$ cat src/rtl/imem_loader_pkg.sv
// Shared CPU-side definitions: RV32I opcode constants plus the boot loader's
// state encoding and header format.
package imem_loader_pkg;

  localparam logic [6:0] OPC_LOAD   = 7'b0000011;
  localparam logic [6:0] OPC_OP_IMM = 7'b0010011;
  localparam logic [6:0] OPC_STORE  = 7'b0100011;
  localparam logic [6:0] OPC_OP     = 7'b0110011;
  localparam logic [6:0] OPC_LUI    = 7'b0110111;
  localparam logic [6:0] OPC_BRANCH = 7'b1100011;
  localparam logic [6:0] OPC_JAL    = 7'b1101111;

  // addi x0, x0, 0 -- the canonical RV32I no-op used to pad unused memory.
  localparam logic [31:0] NOP_INSN = {25'b0, OPC_OP_IMM};

  localparam int HDR_BYTES = 2;

  typedef enum logic [2:0] {
    ST_HDR0 = 3'd0,
    ST_HDR1 = 3'd1,
    ST_DATA = 3'd2,
    ST_FILL = 3'd3,
    ST_DONE = 3'd4,
    ST_ERR  = 3'd5
  } loader_state_t;

endpackage

$ cat src/rtl/imem_loader_byte_to_word.sv
// Little-endian byte-to-word assembler: four accepted bytes become one
// 32-bit word, presented for exactly one cycle after the fourth byte.
module byte_to_word (
  input  logic        clk,
  input  logic        rst_n,
  input  logic        i_clear,
  input  logic        i_xfer,
  input  logic [7:0]  i_data,
  output logic        o_word_valid,
  output logic [31:0] o_word
);

  logic [1:0]  r_cnt;
  logic [23:0] r_shift;
  logic [31:0] r_word;
  logic        r_valid;
  logic [31:0] w_word_next;

  // Earlier bytes move down, so the first byte of a word ends up in bits 7:0.
  assign w_word_next = {i_data, r_shift};

  always_ff @(posedge clk or negedge rst_n) begin
    if (!rst_n) begin
      r_cnt   <= '0;
      r_shift <= '0;
      r_word  <= '0;
      r_valid <= 1'b0;
    end else begin
      r_valid <= 1'b0;
      if (i_clear) begin
        r_cnt <= '0;
      end else if (i_xfer) begin
        r_shift <= w_word_next[31:8];
        r_cnt   <= r_cnt + 2'd1;
        if (r_cnt == 2'd3) begin
          r_word  <= w_word_next;
          r_valid <= 1'b1;
        end
      end
    end
  end

  assign o_word_valid = r_valid;
  assign o_word       = r_word;

endmodule

$ cat src/rtl/imem_loader.sv
// Boot loader: receives a length-prefixed program over a byte stream, writes it
// into instruction memory, pads the rest with NOPs and then releases the CPU.
module imem_loader
  import imem_loader_pkg::*;
#(
  parameter int          ADDR_W   = 7,
  parameter int          DEPTH    = 128,
  parameter logic [31:0] NOP_WORD = NOP_INSN
) (
  input  logic              clk,
  input  logic              rst_n,
  input  logic              start,
  input  logic              in_valid,
  input  logic [7:0]        in_data,
  output logic              in_ready,
  output logic              imem_we,
  output logic [ADDR_W-1:0] imem_addr,
  output logic [31:0]       imem_wdata,
  output logic              cpu_rst,
  output logic              done,
  output logic              err
);

  localparam int HDR_BITS = 8 * HDR_BYTES;

  loader_state_t       r_state;
  loader_state_t       w_state_next;
  logic [HDR_BITS-1:0] r_n;
  logic [ADDR_W-1:0]   r_waddr;

  logic [HDR_BITS-1:0] w_hdr_n;
  logic [HDR_BITS-1:0] w_waddr_ext;
  logic                w_last_word;
  logic                w_fill_last;
  logic                w_b2w_clear;
  logic                w_b2w_xfer;
  logic                w_word_valid;
  logic [31:0]         w_word;

  assign w_hdr_n     = {in_data, r_n[7:0]};
  assign w_waddr_ext = HDR_BITS'(r_waddr);
  assign w_last_word = (w_waddr_ext == r_n - HDR_BITS'(1));
  assign w_fill_last = (r_waddr == ADDR_W'(DEPTH - 1));
  assign w_b2w_clear = (r_state != ST_DATA);
  assign w_b2w_xfer  = in_valid && in_ready && (r_state == ST_DATA);

  byte_to_word u_b2w (
    .clk          (clk),
    .rst_n        (rst_n),
    .i_clear      (w_b2w_clear),
    .i_xfer       (w_b2w_xfer),
    .i_data       (in_data),
    .o_word_valid (w_word_valid),
    .o_word       (w_word)
  );

  always_ff @(posedge clk or negedge rst_n) begin
    if (!rst_n) begin
      r_state <= ST_HDR0;
      r_n     <= '0;
      r_waddr <= '0;
    end else begin
      r_state <= w_state_next;
      case (r_state)
        ST_HDR0: if (in_valid) r_n[7:0] <= in_data;
        ST_HDR1: begin
          if (in_valid) begin
            r_n[15:8] <= in_data;
            r_waddr   <= '0;
          end
        end
        // After the last data word the address already points at the first pad slot.
        ST_DATA: if (w_word_valid) r_waddr <= r_waddr + ADDR_W'(1);
        ST_FILL: if (!w_fill_last) r_waddr <= r_waddr + ADDR_W'(1);
        ST_DONE, ST_ERR: begin
          if (start) begin
            r_n     <= '0;
            r_waddr <= '0;
          end
        end
        default: ;
      endcase
    end
  end

  always_comb begin
    w_state_next = r_state;
    in_ready     = 1'b0;
    imem_we      = 1'b0;
    imem_addr    = r_waddr;
    imem_wdata   = '0;
    case (r_state)
      ST_HDR0: begin
        in_ready = 1'b1;
        if (in_valid) w_state_next = ST_HDR1;
      end
      ST_HDR1: begin
        in_ready = 1'b1;
        if (in_valid) begin
          if (w_hdr_n > HDR_BITS'(DEPTH))   w_state_next = ST_ERR;
          else if (w_hdr_n == '0)           w_state_next = ST_FILL;
          else                              w_state_next = ST_DATA;
        end
      end
      ST_DATA: begin
        // Stop accepting bytes on the cycle the final word is being written.
        in_ready = !(w_word_valid && w_last_word);
        if (w_word_valid) begin
          imem_we    = 1'b1;
          imem_wdata = w_word;
          if (w_last_word) begin
            w_state_next = (r_n == HDR_BITS'(DEPTH)) ? ST_DONE : ST_FILL;
          end
        end
      end
      ST_FILL: begin
        imem_we    = 1'b1;
        imem_wdata = NOP_WORD;
        if (w_fill_last) w_state_next = ST_DONE;
      end
      ST_DONE, ST_ERR: begin
        if (start) w_state_next = ST_HDR0;
      end
      default: w_state_next = ST_HDR0;
    endcase
  end

  assign done    = (r_state == ST_DONE);
  assign err     = (r_state == ST_ERR);
  assign cpu_rst = (r_state != ST_DONE);

endmodule

$ cat config.mk
export PLATFORM = ihp-sg13g2
export DESIGN_NAME = imem_loader
export DESIGN_NICKNAME = d
export VERILOG_FILES = /design/src/rtl/imem_loader_pkg.sv /design/src/rtl/imem_loader_byte_to_word.sv /design/src/rtl/imem_loader.sv
export SDC_FILE = /design/constraint.sdc
export NUM_CORES = 1
export LEC_CHECK = 0
export BUFFER_PORTS_ARGS = -buffer_cell sg13g2_buf_2
export CAP_MARGIN = 20
export CORE_MARGIN = 22
export CORE_UTILIZATION = 64
export CTS_BUF_LIST = sg13g2_buf_4 sg13g2_buf_8
export CTS_CLUSTER_DIAMETER = 80
export DETAILED_ROUTE_END_ITERATION = 7
export MAX_ROUTING_LAYER = Metal4
export PLACE_DENSITY = 0.89
export SLEW_MARGIN = 20
export SYNTH_ARGS = -nofsm -noshare
export SYNTH_HDL_FRONTEND = slang
export SYNTH_SLANG_ARGS = --single-unit
$ cat constraint.sdc
create_clock -name clk -period 2.4 [get_ports clk]
set_input_delay 0.24 -clock clk [delete_from_list [all_inputs] [get_ports clk]]
set_output_delay 0.24 -clock clk [all_outputs]
set_load 0.05 [all_outputs]
# Yosys cells after proc, flatten, opt, wreduce, memory -nomap -nowiden
# Index checks and enable logic that the tools add are counted.
word_totals:
  register_bits: 85
classes:
  add_sub_neg: 3
  n_lt_le_gt_ge: 1
  n_eq_ne: 18
  muxes: 29
  n_bitwise: 1
  reduce_logical: 18
ops:
  columns: ["op", "count"]
  rows:
  - ["$pmux W32 S2", 1]
  - ["$mux W32", 1]
  - ["$pmux W8 S2", 2]
  - ["$mux W7", 4]
  - ["$pmux W7 S4", 1]
  - ["$mux W3", 8]
  - ["$eq A16 B8 Y1 const B", 1]
  - ["$eq A7 B16 Y1", 1]
  - ["$gt A16 B8 Y1 const B", 1]
  - ["$logic_not A16 Y1", 1]
  - ["$mux W16", 1]
  - ["$sub A16 B1 Y16 const B", 1]
  - ["$pmux W3 S5", 1]
  - ["$ne A2 B2 Y1 const B", 6]
  - ["$reduce_and A3 Y1", 3]
  - ["$mux W8", 1]
  - ["$add A7 B1 Y7 const B", 1]
  - ["$eq A7 B7 Y1 const B", 1]
  - ["$eq A3 B2 Y1 const B", 2]
  - ["$eq A3 B3 Y1 const B", 2]
  - ["$reduce_and A6 Y1", 1]
  - ["$reduce_bool A2 Y1", 3]
  - ["$mux W1", 5]
  - ["$reduce_and A5 Y1", 1]
  - ["other kinds (15)", 20]

# Logic depth before layout (Yosys ltp)
# Gate-level depths: netlist of run 1.
depth:
  depth_word: 9
  ltp_mapped: 11

# Modules after synthesis
# A second synthesis of run 1 with hierarchy kept.
unflattened:
  cells_unflattened: 367
  hier_area_um2: 7393.7
modules_own_cells:
  columns: ["module", "instances", "cells_each", "area_per_inst_um2", "seq_area_each_um2"]
  rows:
  - ["byte_to_word", 1, 129, 4184.0, 2890.3]
  - ["imem_loader", 1, 238, 3209.7, 1273.7]

# Least setup slack after synthesis of run 1
# Ideal clock, no wire load.
synth_path:
  path_kind: "register to output"
  startpoint: "register r_waddr[4], in the netlist imem_addr[4]"
  endpoint: "output port in_ready"
  arrival_time_ns: 1.527
  required_ns: 2.160
  setup_slack_ns: 0.633
  stages_incl_launch_ff: 8
  path_buffers: 1
  path_cell_list: "dfrbpq_1 -> buf_2 -> xnor2_1 -> nor2b_1 -> a221oi_1 -> nor2_1 -> and3_1 -> a221oi_1"
synth_via:
  elab_chain_cells: 4
synth_lines:
  columns: ["item", "line_no", "rtl"]
  rows:
  - ["start, declared", "imem_loader.sv:29", "logic [ADDR_W-1:0] r_waddr;"]
  - ["start signal, assigned", "imem_loader.sv:73", "ST_DATA: if (w_word_valid) r_waddr <= r_waddr + ADDR_W'(1);"]
  - ["start signal, assigned", "imem_loader.sv:74", "ST_FILL: if (!w_fill_last) r_waddr <= r_waddr + ADDR_W'(1);"]
  - ["$eq A7 B16 Y1", "imem_loader.sv:42", "assign w_last_word = (w_waddr_ext == r_n - HDR_BITS'(1));"]
  - ["$logic_and A1 B1 Y1", "imem_loader.sv:107", "in_ready = !(w_word_valid && w_last_word);"]
  - ["$logic_not A1 Y1", "imem_loader.sv:107", null]
  - ["$pmux W1 S2", "imem_loader.sv:92", "case (r_state)"]
  - ["end, declared", "imem_loader.sv:15", "output logic in_ready,"]
# No other way between the ends.

# Worst setup path in the final report of run 1
layout_path:
  startpoint: "register r_state[2]"
  endpoint: "output port imem_wdata[31]"
layout_via:
  elab_chain_cells: 2
layout_lines:
  columns: ["item", "line_no", "rtl"]
  rows:
  - ["start, declared", "imem_loader.sv:26", "loader_state_t r_state;"]
  - ["start signal, assigned", "imem_loader.sv:63", "r_state <= w_state_next;"]
  - ["$eq A3 B2 Y1", "imem_loader.sv:92", null]
  - ["$pmux W32 S2 (*)", "imem_loader.sv:92", null]
  - ["end, declared", "imem_loader.sv:18", "output logic [31:0] imem_wdata,"]
# Every way passes the cells marked *; elsewhere a longest branch is shown, timed or not.

==> reports/results.txt, run 1 <==
Die Area -> 23,900 sq um
Iteration-0 DRC Markers -> 264
# diodes -> 0
Cell Rows -> 29
Logic pwr share -> 0.186
Sequential-to-total area share from yosys stat -> 0.531
Hold_sp -> start
Final HPWL DP -> 10.5 mm
Critical Path RT -> 2.16 ns
Final setup fails -> 0
Switching power -> 0.000889 W
Die H -> 155 microns
Final critical-path required period -> 2.14 ns
Synthesized area per cell -> 20.1 sq um
H-tree depth -> 4
CTS Buf Count -> 17
Vias -> 3,260
Worst flop-to-flop path startpoint -> r_n[0]
Boundary Pins -> 56
Vias in the first global route -> 3,286
Cts hold-fix bufs -> 0
Tcrit/Tclk final -> 0.892
Crit end category -> output pin
Post-Synthesis Net Count -> 402
CTS tree -> built
Violated checks -> max-fanout violations
Setup WS pre-CTS -> 0.646 ns
Cells on worst reg2reg path -> 8
Dominant cell type by area after synthesis -> dfrbpq_1
Root Driver -> buf_4
Clk buf depth -> 2
Max-slew violations -> 0
CORE AREA -> 12,100 sq um
Post-route ant nets -> 0
Fmax achieved -> 467 MHz
Crit path DAT -> 1.90 ns
Relative slew slack -> 0.870
FF-to-FF setup slack -> 0.63 ns
Largest net degree at the start of global routing -> 17
Leakage power -> 280 nW
Setup bufs post-CTS -> 0
Area growth syn-to-layout -> 9.76%
Clock network fraction of total power -> 0.231
First-pass GRT wire length -> 22.4 mm
Status -> complete, but fails checks
Post-synth top area share -> 0.531
Pre-Repair DR Iteration Count -> 5
Hold-critical path depth -> 2
Critical path type -> reg -> out
# clock sinks -> 85
CP cell instances -> nor2_1, and2_1, and2_1, buf_1, buf_1, buf_1, and2_1, buf_2
Final Instance Area -> 8610 sq um
Synth Warn # -> 1
Via-to-Cell Ratio -> 6.78
TAP cells -> 0
Total negative slack -> 0 ns
Grt ovf -> 0
Hold crit path type -> in -> reg
Final Hold Viols -> 0
FF-to-FF End -> u_b2w.o_word[13]
Placed cell areas -> 8160 sq um
Fraction of power consumed by sequential logic -> 0.583
Starting density of the core -> 0.648
Post-Syn Area -> 7840 sq um
Yosys reg bits -> 85
Top cells by area, synth -> dfrbpq_1 53%, mux2_1 16%, and2_1 5.0%
Slowest-stage cell, CP -> dfrbpq_1
WL/cell -> 29.9 microns
Cell area power density -> 448 nW/um^2
Initial antenna violation count -> 0
Worst-Margin Slew -> 0.326 ns
Clock slew seen by the registers of the worst setup and hold paths -> 0.04 ns
Final nets -> 484
Die width -> 155 microns
Worst-skew pair later-pin latency -> 0.34 ns
Share of post-route cells with drive strength above 1 -> 0.162
IO buf count -> 55
WL final -> 14.4 mm
CP peak stage delay -> 0.22 ns
Startpoint Class -> register
Clock skew -> 0.00532 ns
Final WS setup -> 0.259 ns
Post_cts resized -> 0
Residual DRC count -> 0
Peak VDD IR -> 4.71 mV
Post-layout util -> 0.711
Synth Instances -> 390
Global Route Usage Sum -> 0.116
Max-fanout violation count -> 1
Sw Share -> 0.231
Internal Power -> 0.00296 W
Number of distinct library cells after synthesis -> 33
Final Hold Slack -> 0.0596 ns
Max cap viols -> 0
Worst Path Max Fanout -> 8
Worst Hold Path EP -> r_state[2]
RSZ-0062 raised after global routing -> false
Placer Congestion -> 0.684
==> worst max path at each step <==
stage | to | slack [ns] | depth (start not counted) | from
after global placement | imem_wdata[31] | 0.74 | 8 | r_state[2]
final | imem_wdata[31] | 0.26 | 8 | r_state[2]
after floorplan | in_ready | 0.63 | 7 | imem_addr[4]
after detailed placement | imem_wdata[31] | 0.65 | 8 | r_state[2]
after global routing | imem_wdata[31] | 0.06 | 8 | r_state[2]
after CTS | imem_wdata[31] | 0.23 | 8 | r_state[2]
==> routing by layer <==
layer   wire, microns  vias to the layer above  track usage
Metal2           7480                     1524        0.219
Metal5              0                        -            -
Metal3           6170                      138        0.125
Metal4            729                        0      0.00173
Metal1              -                     1598            -
==> cells in the final DEF (no fill, tap or decap), drive strengths merged <==
cell | netlist | final
nand3 | 5 | 5
nor2 | 19 | 19
o21ai | 21 | 21
mux2 | 71 | 71
and3 | 3 | 3
nor3 | 9 | 9
a21o | 6 | 6
buf | 31 | 111
a22oi | 10 | 10
or3 | 5 | 5
xnor2 | 4 | 4
nand2 | 18 | 18
nand3b | 1 | 1
inv | 10 | 21
nor2b | 7 | 7
dfrbpq | 85 | 85
xor2 | 1 | 1
and4 | 3 | 3
nor4 | 10 | 10
or2 | 4 | 4
a221oi | 4 | 4
nand4 | 2 | 2
and2 | 43 | 43
nand2b | 5 | 5
a21oi | 13 | 13
==> power by group through the flow <==
stage	logic (W)	registers, W	clock network (W)
detailed placement	0.000691	0.00227	0
CTS	0.000707	0.00225	0.000899
finish	0.000717	0.00225	0.000891
global route	0.000771	0.00226	0.000957
global placement	0.000668	0.00226	0
floorplan	0.000611	0.00221	0
==> through the flow <==
| stage | total power [W] | instances |
|---|---|---|
| CTS | 0.00385 | 481 |
| floorplan | 0.00282 | 390 |
| global placement | 0.00293 | 453 |
| global route | 0.00399 | 481 |
| finish | 0.00385 | 481 |
| detailed placement | 0.00296 | 453 |
==> cell families after synthesis <==
logic type,after synthesis,synth area share
and+or+nand+nor,134,0.158
DFF,85,0.531
muxes,71,0.164
AOI/OAI and AO/OA,54,0.0710
buffers and inverters,41,0.0666
xor gates and xnor gates,5,0.00926
==> cell type report <==
class,instances,area [sq um]
Timing Repair Buffer,94,782
Sequential cell,85,4160
Clock buffer,17,392
Inverter,10,54.4
Multi-Input combinational cell,264,3160
Fill cell,498,3490
Clock inverter,11,59.9
==> registers in the layout, summed over array words and instances, names as in the netlist <==
name and count:
r_state 3, u_b2w.o_word 32, u_b2w.o_word_valid 1, u_b2w.r_cnt 2, u_b2w.r_shift 24, imem_addr 7
r_n 16
==> worst max-delay path: cells and delay by family (launching register included) <==
kind | cells | cell delay (ns)
buf+inv | 4 | 0.70
flops | 1 | 0.22
simple gates | 4 | 0.63
==> synthesized netlist by cell type <==
master,number
inv_1,10
a21o_1,6
or3_1,5
nand2_1,16
buf_16,3
a21oi_2,1
a221oi_1,4
nor3_2,1
nor2b_1,6
nor3_1,8
a21oi_1,12
buf_1,13
and3_1,2
nor2_1,19
or2_1,4
mux2_1,71
buf_8,7
and3_2,1
xnor2_1,4
nand2b_1,5
a22oi_1,10
and2_1,43
nand3_1,5
nor2b_2,1
o21ai_1,21
nand4_1,2
dfrbpq_1,85
nand3b_1,1
nand2_2,2
nor4_1,10
buf_2,8
xor2_1,1
and4_1,3
(Power assumes the default switching activity.)
==> run 2, diff against run 1 <==
--- a/config.mk
+++ b/config.mk
@@ -8,12 +8,12 @@
 export BUFFER_PORTS_ARGS = -buffer_cell sg13g2_buf_2
 export CAP_MARGIN = 20
 export CORE_MARGIN = 22
-export CORE_UTILIZATION = 64
+export CORE_UTILIZATION = 59
 export CTS_BUF_LIST = sg13g2_buf_4 sg13g2_buf_8
 export CTS_CLUSTER_DIAMETER = 80
 export DETAILED_ROUTE_END_ITERATION = 7
 export MAX_ROUTING_LAYER = Metal4
-export PLACE_DENSITY = 0.89
+export PLACE_DENSITY = 0.83
 export SLEW_MARGIN = 20
 export SYNTH_ARGS = -nofsm -noshare
 export SYNTH_HDL_FRONTEND = slang
==> constraint.sdc (replaced) <==
create_clock -name clk -period 2 [get_ports clk]
set_input_delay 0.2 -clock clk [delete_from_list [all_inputs] [get_ports clk]]
set_output_delay 0.2 -clock clk [all_outputs]
set_load 0.05 [all_outputs]
==> run 2 against run 1 <==
The flow still finishes with violations (max-fanout violations). Design area grew 0.21%. Hold slack lost 0.022 ns. Critical path depth shrank 1. Via count shrank 4.2%. Final cell count grew 0.42%. Sequential share of layout area shrank 0.10 points. First-iteration DRC count shrank 44%.
==> reports/results.txt, run 2 (synthesis gave the netlist of run 1 again) <==
Status -> complete, but fails checks
Violated checks -> max-fanout violations
Cts hold-fix bufs -> 0 (unchanged)
Die width -> 159 microns (+3.0%)
Final nets -> 486 (+0.41%)
Slowest-stage cell, CP -> dfrbpq_1
Final setup fails -> 0 (unchanged)
Max cap viols -> 0 (unchanged)
Boundary Pins -> 56 (unchanged)
Clock slew seen by the registers of the worst setup and hold paths -> 0.04 ns (about the same)
Leakage power -> 332 nW (+19%)
Final Hold Viols -> 0 (unchanged)
IO buf count -> 55 (unchanged)
Hold crit path type -> in -> reg
Largest register FFs -> 32 (unchanged)
Post-route ant nets -> 0 (unchanged)
Setup bufs post-CTS -> 0 (unchanged)
Final HPWL DP -> 10.5 mm (+0.67%)
Clock network fraction of total power -> 0.230 (about the same)
Critical Path RT -> 1.80 ns (-0.36 ns)
FF-to-FF setup slack -> 0.23 ns (-0.40 ns)
Vias in the first global route -> 3,265 (-0.64%)
Cells on worst reg2reg path -> 8 (unchanged)
CP cell instances -> or3_1, nor4_1, nor3_1, nor2_1, and3_1, a221oi_1, buf_2
Total negative slack -> 0 ns (unchanged)
Crit path DAT -> 1.66 ns (-0.24 ns)
CTS Buf Count -> 17 (unchanged)
Starting density of the core -> 0.600 (-0.0477)
# clock sinks -> 85 (unchanged)
Relative slew slack -> 0.859 (-0.0110)
Tcrit/Tclk final -> 0.928
Via-to-Cell Ratio -> 6.47 (-4.6%)
Grt ovf -> 0 (unchanged)
Initial antenna violation count -> 0 (unchanged)
Area growth syn-to-layout -> 10.0%
Final critical-path required period -> 1.86 ns
Fmax achieved -> 539 MHz
# diodes -> 0 (unchanged)
Max-slew violations -> 0 (unchanged)
Switching power -> 0.00105 W (+18%)
Placer Congestion -> 0.675 (-1.2%)
Worst Path Max Fanout -> 7 (-1)
Die Area -> 25,400 sq um (+6.0%)
Cell area power density -> 534 nW/um^2 (+19%)
Clk buf depth -> 2 (unchanged)
Peak VDD IR -> 6.37 mV (+35%)
Clock skew -> 0.00799 ns (+0.00267 ns)
CP Capture Point -> in_ready
Die H -> 159 microns (+3.0%)
Vias -> 3,123 (-4.2%)
WL/cell -> 28.1 microns (-5.8%)
Root Driver -> buf_4
TAP cells -> 0 (unchanged)
Crit end category -> output pin
Critical path type -> reg -> out
Hold-critical path depth -> 2 (unchanged)
Worst flop-to-flop path startpoint -> r_n[1]
Share of post-route cells with drive strength above 1 -> 0.166 (+0.00347)
CORE AREA -> 13,100 sq um (+7.9%)
Critical Path Source -> r_n[1]
Placed cell areas -> 8170 sq um (+0.20%)
Largest net degree at the start of global routing -> 17 (unchanged)
Sw Share -> 0.228 (-0.00292)
Most frequent cells in the layout -> 85 x dfrbpq_1, 71 x mux2_1, 57 x buf_2
First-pass GRT wire length -> 21.7 mm (-3.0%)
RSZ-0062 raised after global routing -> false
Worst-Margin Slew -> 0.354 ns (+0.0276 ns)
WL final -> 13.6 mm (-5.4%)
Commonest non-fill, non-tap cell in the layout -> dfrbpq_1
Pre-Repair DR Iteration Count -> 4 (-1)
Final Instance Area -> 8630 sq um (+0.21%)
Max-fanout violation count -> 1 (unchanged)
Startpoint Class -> register
CTS tree -> built
Worst-skew pair later-pin latency -> 0.34 ns (about the same)
Logic pwr share -> 0.185 (about the same)
FF-to-FF End -> u_b2w.o_word[27]
Global Route Usage Sum -> 0.103 (-0.0132)
H-tree depth -> 4 (unchanged)
Fraction of power consumed by sequential logic -> 0.585 (+0.002)
Final Hold Slack -> 0.0377 ns (-0.0219 ns)
Internal Power -> 0.00356 W (+20%)
Residual DRC count -> 0 (unchanged)
CP peak stage delay -> 0.24 ns (+0.02 ns)
Iteration-0 DRC Markers -> 149 (-44%)
Cell Rows -> 30 (+3.4%)
run 2: how the worst min path moves through the flow:
stage                           startpoint         endpoint  slack (ns)
after global placement    u_b2w.r_shift[6]  u_b2w.o_word[6]        0.30
final                                start       r_state[2]        0.04
after CTS                            start       r_state[2]        0.02
after floorplan                      start       r_state[2]        0.28
after detailed placement   u_b2w.o_word[7]  u_b2w.o_word[7]        0.31
after global routing                 start       r_state[2]        0.02
run 2: final cells by class:
type | count | area, sq um
inverter | 10 | 54.4
fill | 612 | 4440
clock inverter | 11 | 59.9
clock buffer | 17 | 392
sequential | 85 | 4160
multi-input combinational | 264 | 3160
timing repair buffer | 96 | 800
run 2: power by group through the flow:
stage          clock network [W]  registers [W]  logic [W]
2_1_floorplan                  0        0.00265   0.000733
3_3_place_gp                   0        0.00270   0.000810
3_5_place_dp                   0        0.00272   0.000831
4_1_cts                  0.00107        0.00269   0.000845
5_1_grt                  0.00113        0.00271   0.000923
6_report                 0.00106        0.00270   0.000852
run 2: critical path: cells and delay by family (launching register included):
| kind | cells | cell delay [ns] |
|---|---|---|
| simple gates | 5 | 0.82 |
| compound gates | 1 | 0.10 |
| flops | 1 | 0.24 |
| buf+inv | 1 | 0.17 |
run 2: per-layer routing:
metal	wire, microns	vias to the layer above	GRT usage	share of wire
Metal5	0	-	-	0
Metal3	6040	96	0.118	0.44
Metal2	7080	1424	0.184	0.52
Metal1	-	1603	-	-
Metal4	466	0	0.00214	0.034
run 2: what timing repair did:
item / CTS / global route
endpoints found under the setup margin: 0 / 8
gates resized for setup: 0 / 1
hold endpoints to repair: 0 / 0
run 2: metrics by stage:
stage	power [W]	setup WS (ns)	instances	util
after floorplan	0.00338	0.273	390	-
after global placement	0.00351	0.376	455	0.626
final	0.00461	0.143	483	0.660
after detailed placement	0.00355	0.243	455	0.626
after global routing	0.00477	0.0106	483	0.660
after CTS	0.00461	0.109	483	0.660
==> run 3, diff against run 2 <==
==> constraint.sdc (replaced) <==
create_clock -name clk -period 1.89 [get_ports clk]
set_input_delay 0.189 -clock clk [delete_from_list [all_inputs] [get_ports clk]]
set_output_delay 0.189 -clock clk [all_outputs]
set_load 0.05 [all_outputs]
==> run 3 against run 2 <==
The run still ends with max-fanout violations unresolved. Combinational power up 8.9%. Critical endpoint unchanged. Critical path depth up 1. Sequential cell count unchanged. Hold slack better by 0.037 ns. Global-route usage down 0.16 points. Worst setup slack worse by 0.090 ns. Design area up 0.50%. Clock power up 5%. Sequential share of layout area down 0.18 points. Highest routed layer unchanged.
==> reports/results.txt, run 3 (synthesis gave the netlist of run 1 again) <==
DR WL Metal4 -> 550 microns (+18%)
FF-to-FF setup slack -> 0.15 ns (-0.08 ns)
Share of post-route cells with drive strength above 1 -> 0.175 (+0.00927)
Max-slew violations -> 0 (unchanged)
Relative slew slack -> 0.855 (-0.00428)
Wire length on Metal2 -> 7.13 mm (+0.69%)
Starting density of the core -> 0.600 (unchanged)
Crit end category -> output pin
Commonest non-fill, non-tap cell in the layout -> dfrbpq_1
Non-filler cells, final -> 486 (+0.62%)
Worst-skew pair later-pin latency -> 0.33 ns (about the same)
TAP cells -> 0 (unchanged)
Die Area -> 25,400 sq um (unchanged)
Metal3 WL -> 6.20 mm (+2.7%)
CTS tree -> built
Critical path type -> reg -> out
Vias -> 3,183 (+1.9%)
Root Driver -> buf_4
CP cell instances -> nor3_2, buf_1, nor2_1, a221oi_1, nor2_1, and3_2, a221oi_1, buf_4
Boundary Pins -> 56 (unchanged)
# diodes -> 0 (unchanged)
Largest register FFs -> 32 (unchanged)
Max-fanout violation count -> 1 (unchanged)
Final setup fails -> 0 (unchanged)
CP peak stage delay -> 0.22 ns (-0.02 ns)
Initial antenna violation count -> 0 (unchanged)
Worst Path Max Fanout -> 7 (unchanged)
Global Route Usage Sum -> 0.101 (-0.00156)
Fmax achieved -> 544 MHz
Area growth syn-to-layout -> 10.6%
Clk buf depth -> 2 (unchanged)
Clock slew seen by the registers of the worst setup and hold paths -> 0.03 ns (about the same)
CORE AREA -> 13,100 sq um (unchanged)
Violated checks -> max-fanout violations
Cells on worst reg2reg path -> 9 (+1)
Pre-Repair DR Iteration Count -> 4 (unchanged)
Cell Rows -> 30 (unchanged)
Iteration-0 DRC Markers -> 262 (+76%)
Residual DRC count -> 0 (unchanged)
Grt ovf -> 0 (unchanged)
Critical Path RT -> 1.70 ns (-0.10 ns)
Tcrit/Tclk final -> 0.972
Startpoint Class -> register
Die H -> 159 microns (unchanged)
Post-route ant nets -> 0 (unchanged)
Most frequent cells in the layout -> 82 x dfrbpq_1, 71 x mux2_1, 57 x buf_2
Cell area power density -> 566 nW/um^2 (+5.9%)
Critical Path Source -> r_n[0]
Hold crit path type -> in -> async
Status -> complete, but fails checks
Placed Cells -> 452 (-0.66%)
WL final -> 13.9 mm (+2.2%)
IO buf count -> 55 (unchanged)
CP Capture Point -> in_ready
FF-to-FF End -> u_b2w.o_word[17]
H-tree depth -> 4 (unchanged)
First-pass GRT wire length -> 21.2 mm (-2.2%)
Final Hold Slack -> 0.0749 ns (+0.0372 ns)
Clock skew -> 0.00460 ns (-0.00339 ns)
Final HPWL DP -> 10.4 mm (-1.5%)
# clock sinks -> 85 (unchanged)
Final critical-path required period -> 1.84 ns
WL/cell -> 28.6 microns (+1.5%)
Worst-Margin Slew -> 0.364 ns (+0.0107 ns)
Vias in the first global route -> 3,219 (-1.4%)
Crit path DAT -> 1.65 ns (about the same)
Filler Cell Count -> 616 (+0.65%)
Via-to-Cell Ratio -> 6.55 (+1.3%)
CTS Buf Count -> 17 (unchanged)
Largest net degree at the start of global routing -> 17 (unchanged)
Final nets -> 489 (+0.62%)
Leakage power -> 330 nW (-0.49%)
Peak VDD IR -> 8.11 mV (+27%)
Worst flop-to-flop path startpoint -> r_n[0]
Final Hold Viols -> 0 (unchanged)
Die width -> 159 microns (unchanged)
Slowest-stage cell, CP -> a221oi_1
Max cap viols -> 0 (unchanged)
Placer Congestion -> 0.670 (-0.80%)
## run 3: worst min path at each step
stage | startpoint | endpoint | cells past startpoint
5_1_grt | in_data[5] | u_b2w.r_shift[21] | 2
4_1_cts | in_data[5] | u_b2w.o_word[29] | 2
6_report | rst_n | r_n[11] | 1
2_1_floorplan | start | r_state[2] | 1
3_3_place_gp | u_b2w.r_cnt[1] | u_b2w.r_cnt[1] | 2
3_5_place_dp | u_b2w.o_word[24] | u_b2w.o_word[24] | 1
## run 3: area by class of cell
class	instances	area, sq um	share of cell area
flip-flops and latches	85	4170	0.481
multi-input cells	264	3160	0.364
clock inverters	11	59.9	0.00691
inverters	10	54.4	0.00628
clock buffers	17	392	0.0452
repair buffers	99	838	0.0967
## run 3: stage by stage
step	setup WS, ns	power [W]	TNS (ns)	instance area, sq um	util
after floorplan	0.174	0.00358	0	7840	-
final	0.0532	0.00491	0	8670	0.664
after global routing	-0.0527	0.00508	-0.0527	8670	0.664
after CTS	0.0778	0.00487	0	8620	0.660
after global placement	0.257	0.00372	0	8150	0.624
after detailed placement	0.216	0.00375	0	8150	0.624
## run 3: worst max-delay path, delay by kind of cell, from the launching register on
kind / cells / cell delay, ns
buffers and inverters: 2 / 0.28
and+or+nand+nor: 4 / 0.46
DFF: 1 / 0.21
AOI/OAI and AO/OA: 2 / 0.37
## run 3: per-layer routing
| metal | up-vias | track usage | share of wire |
|---|---|---|---|
| Metal4 | 0 | 0.000357 | 0.040 |
| Metal2 | 1459 | 0.184 | 0.51 |
| Metal1 | 1614 | - | - |
| Metal5 | - | - | 0 |
| Metal3 | 110 | 0.115 | 0.45 |
## run 3: power breakdown
| part | total, W | internal [W] | switching (W) |
|---|---|---|---|
| Clock | 0.00111 | 0.000655 | 0.000458 |
| Sequential | 0.00287 | 0.00273 | 0.000140 |
| Combinational | 0.000928 | 0.000413 | 0.000514 |
| Total | 0.00491 | 0.00379 | 0.00111 |
## run 3: timing repair
item,CTS,global route
resized for setup,0,5
setup buffers,0,5
hold buffers,1,0
endpoints found under the hold margin,1,0
endpoints found under the setup margin,0,1
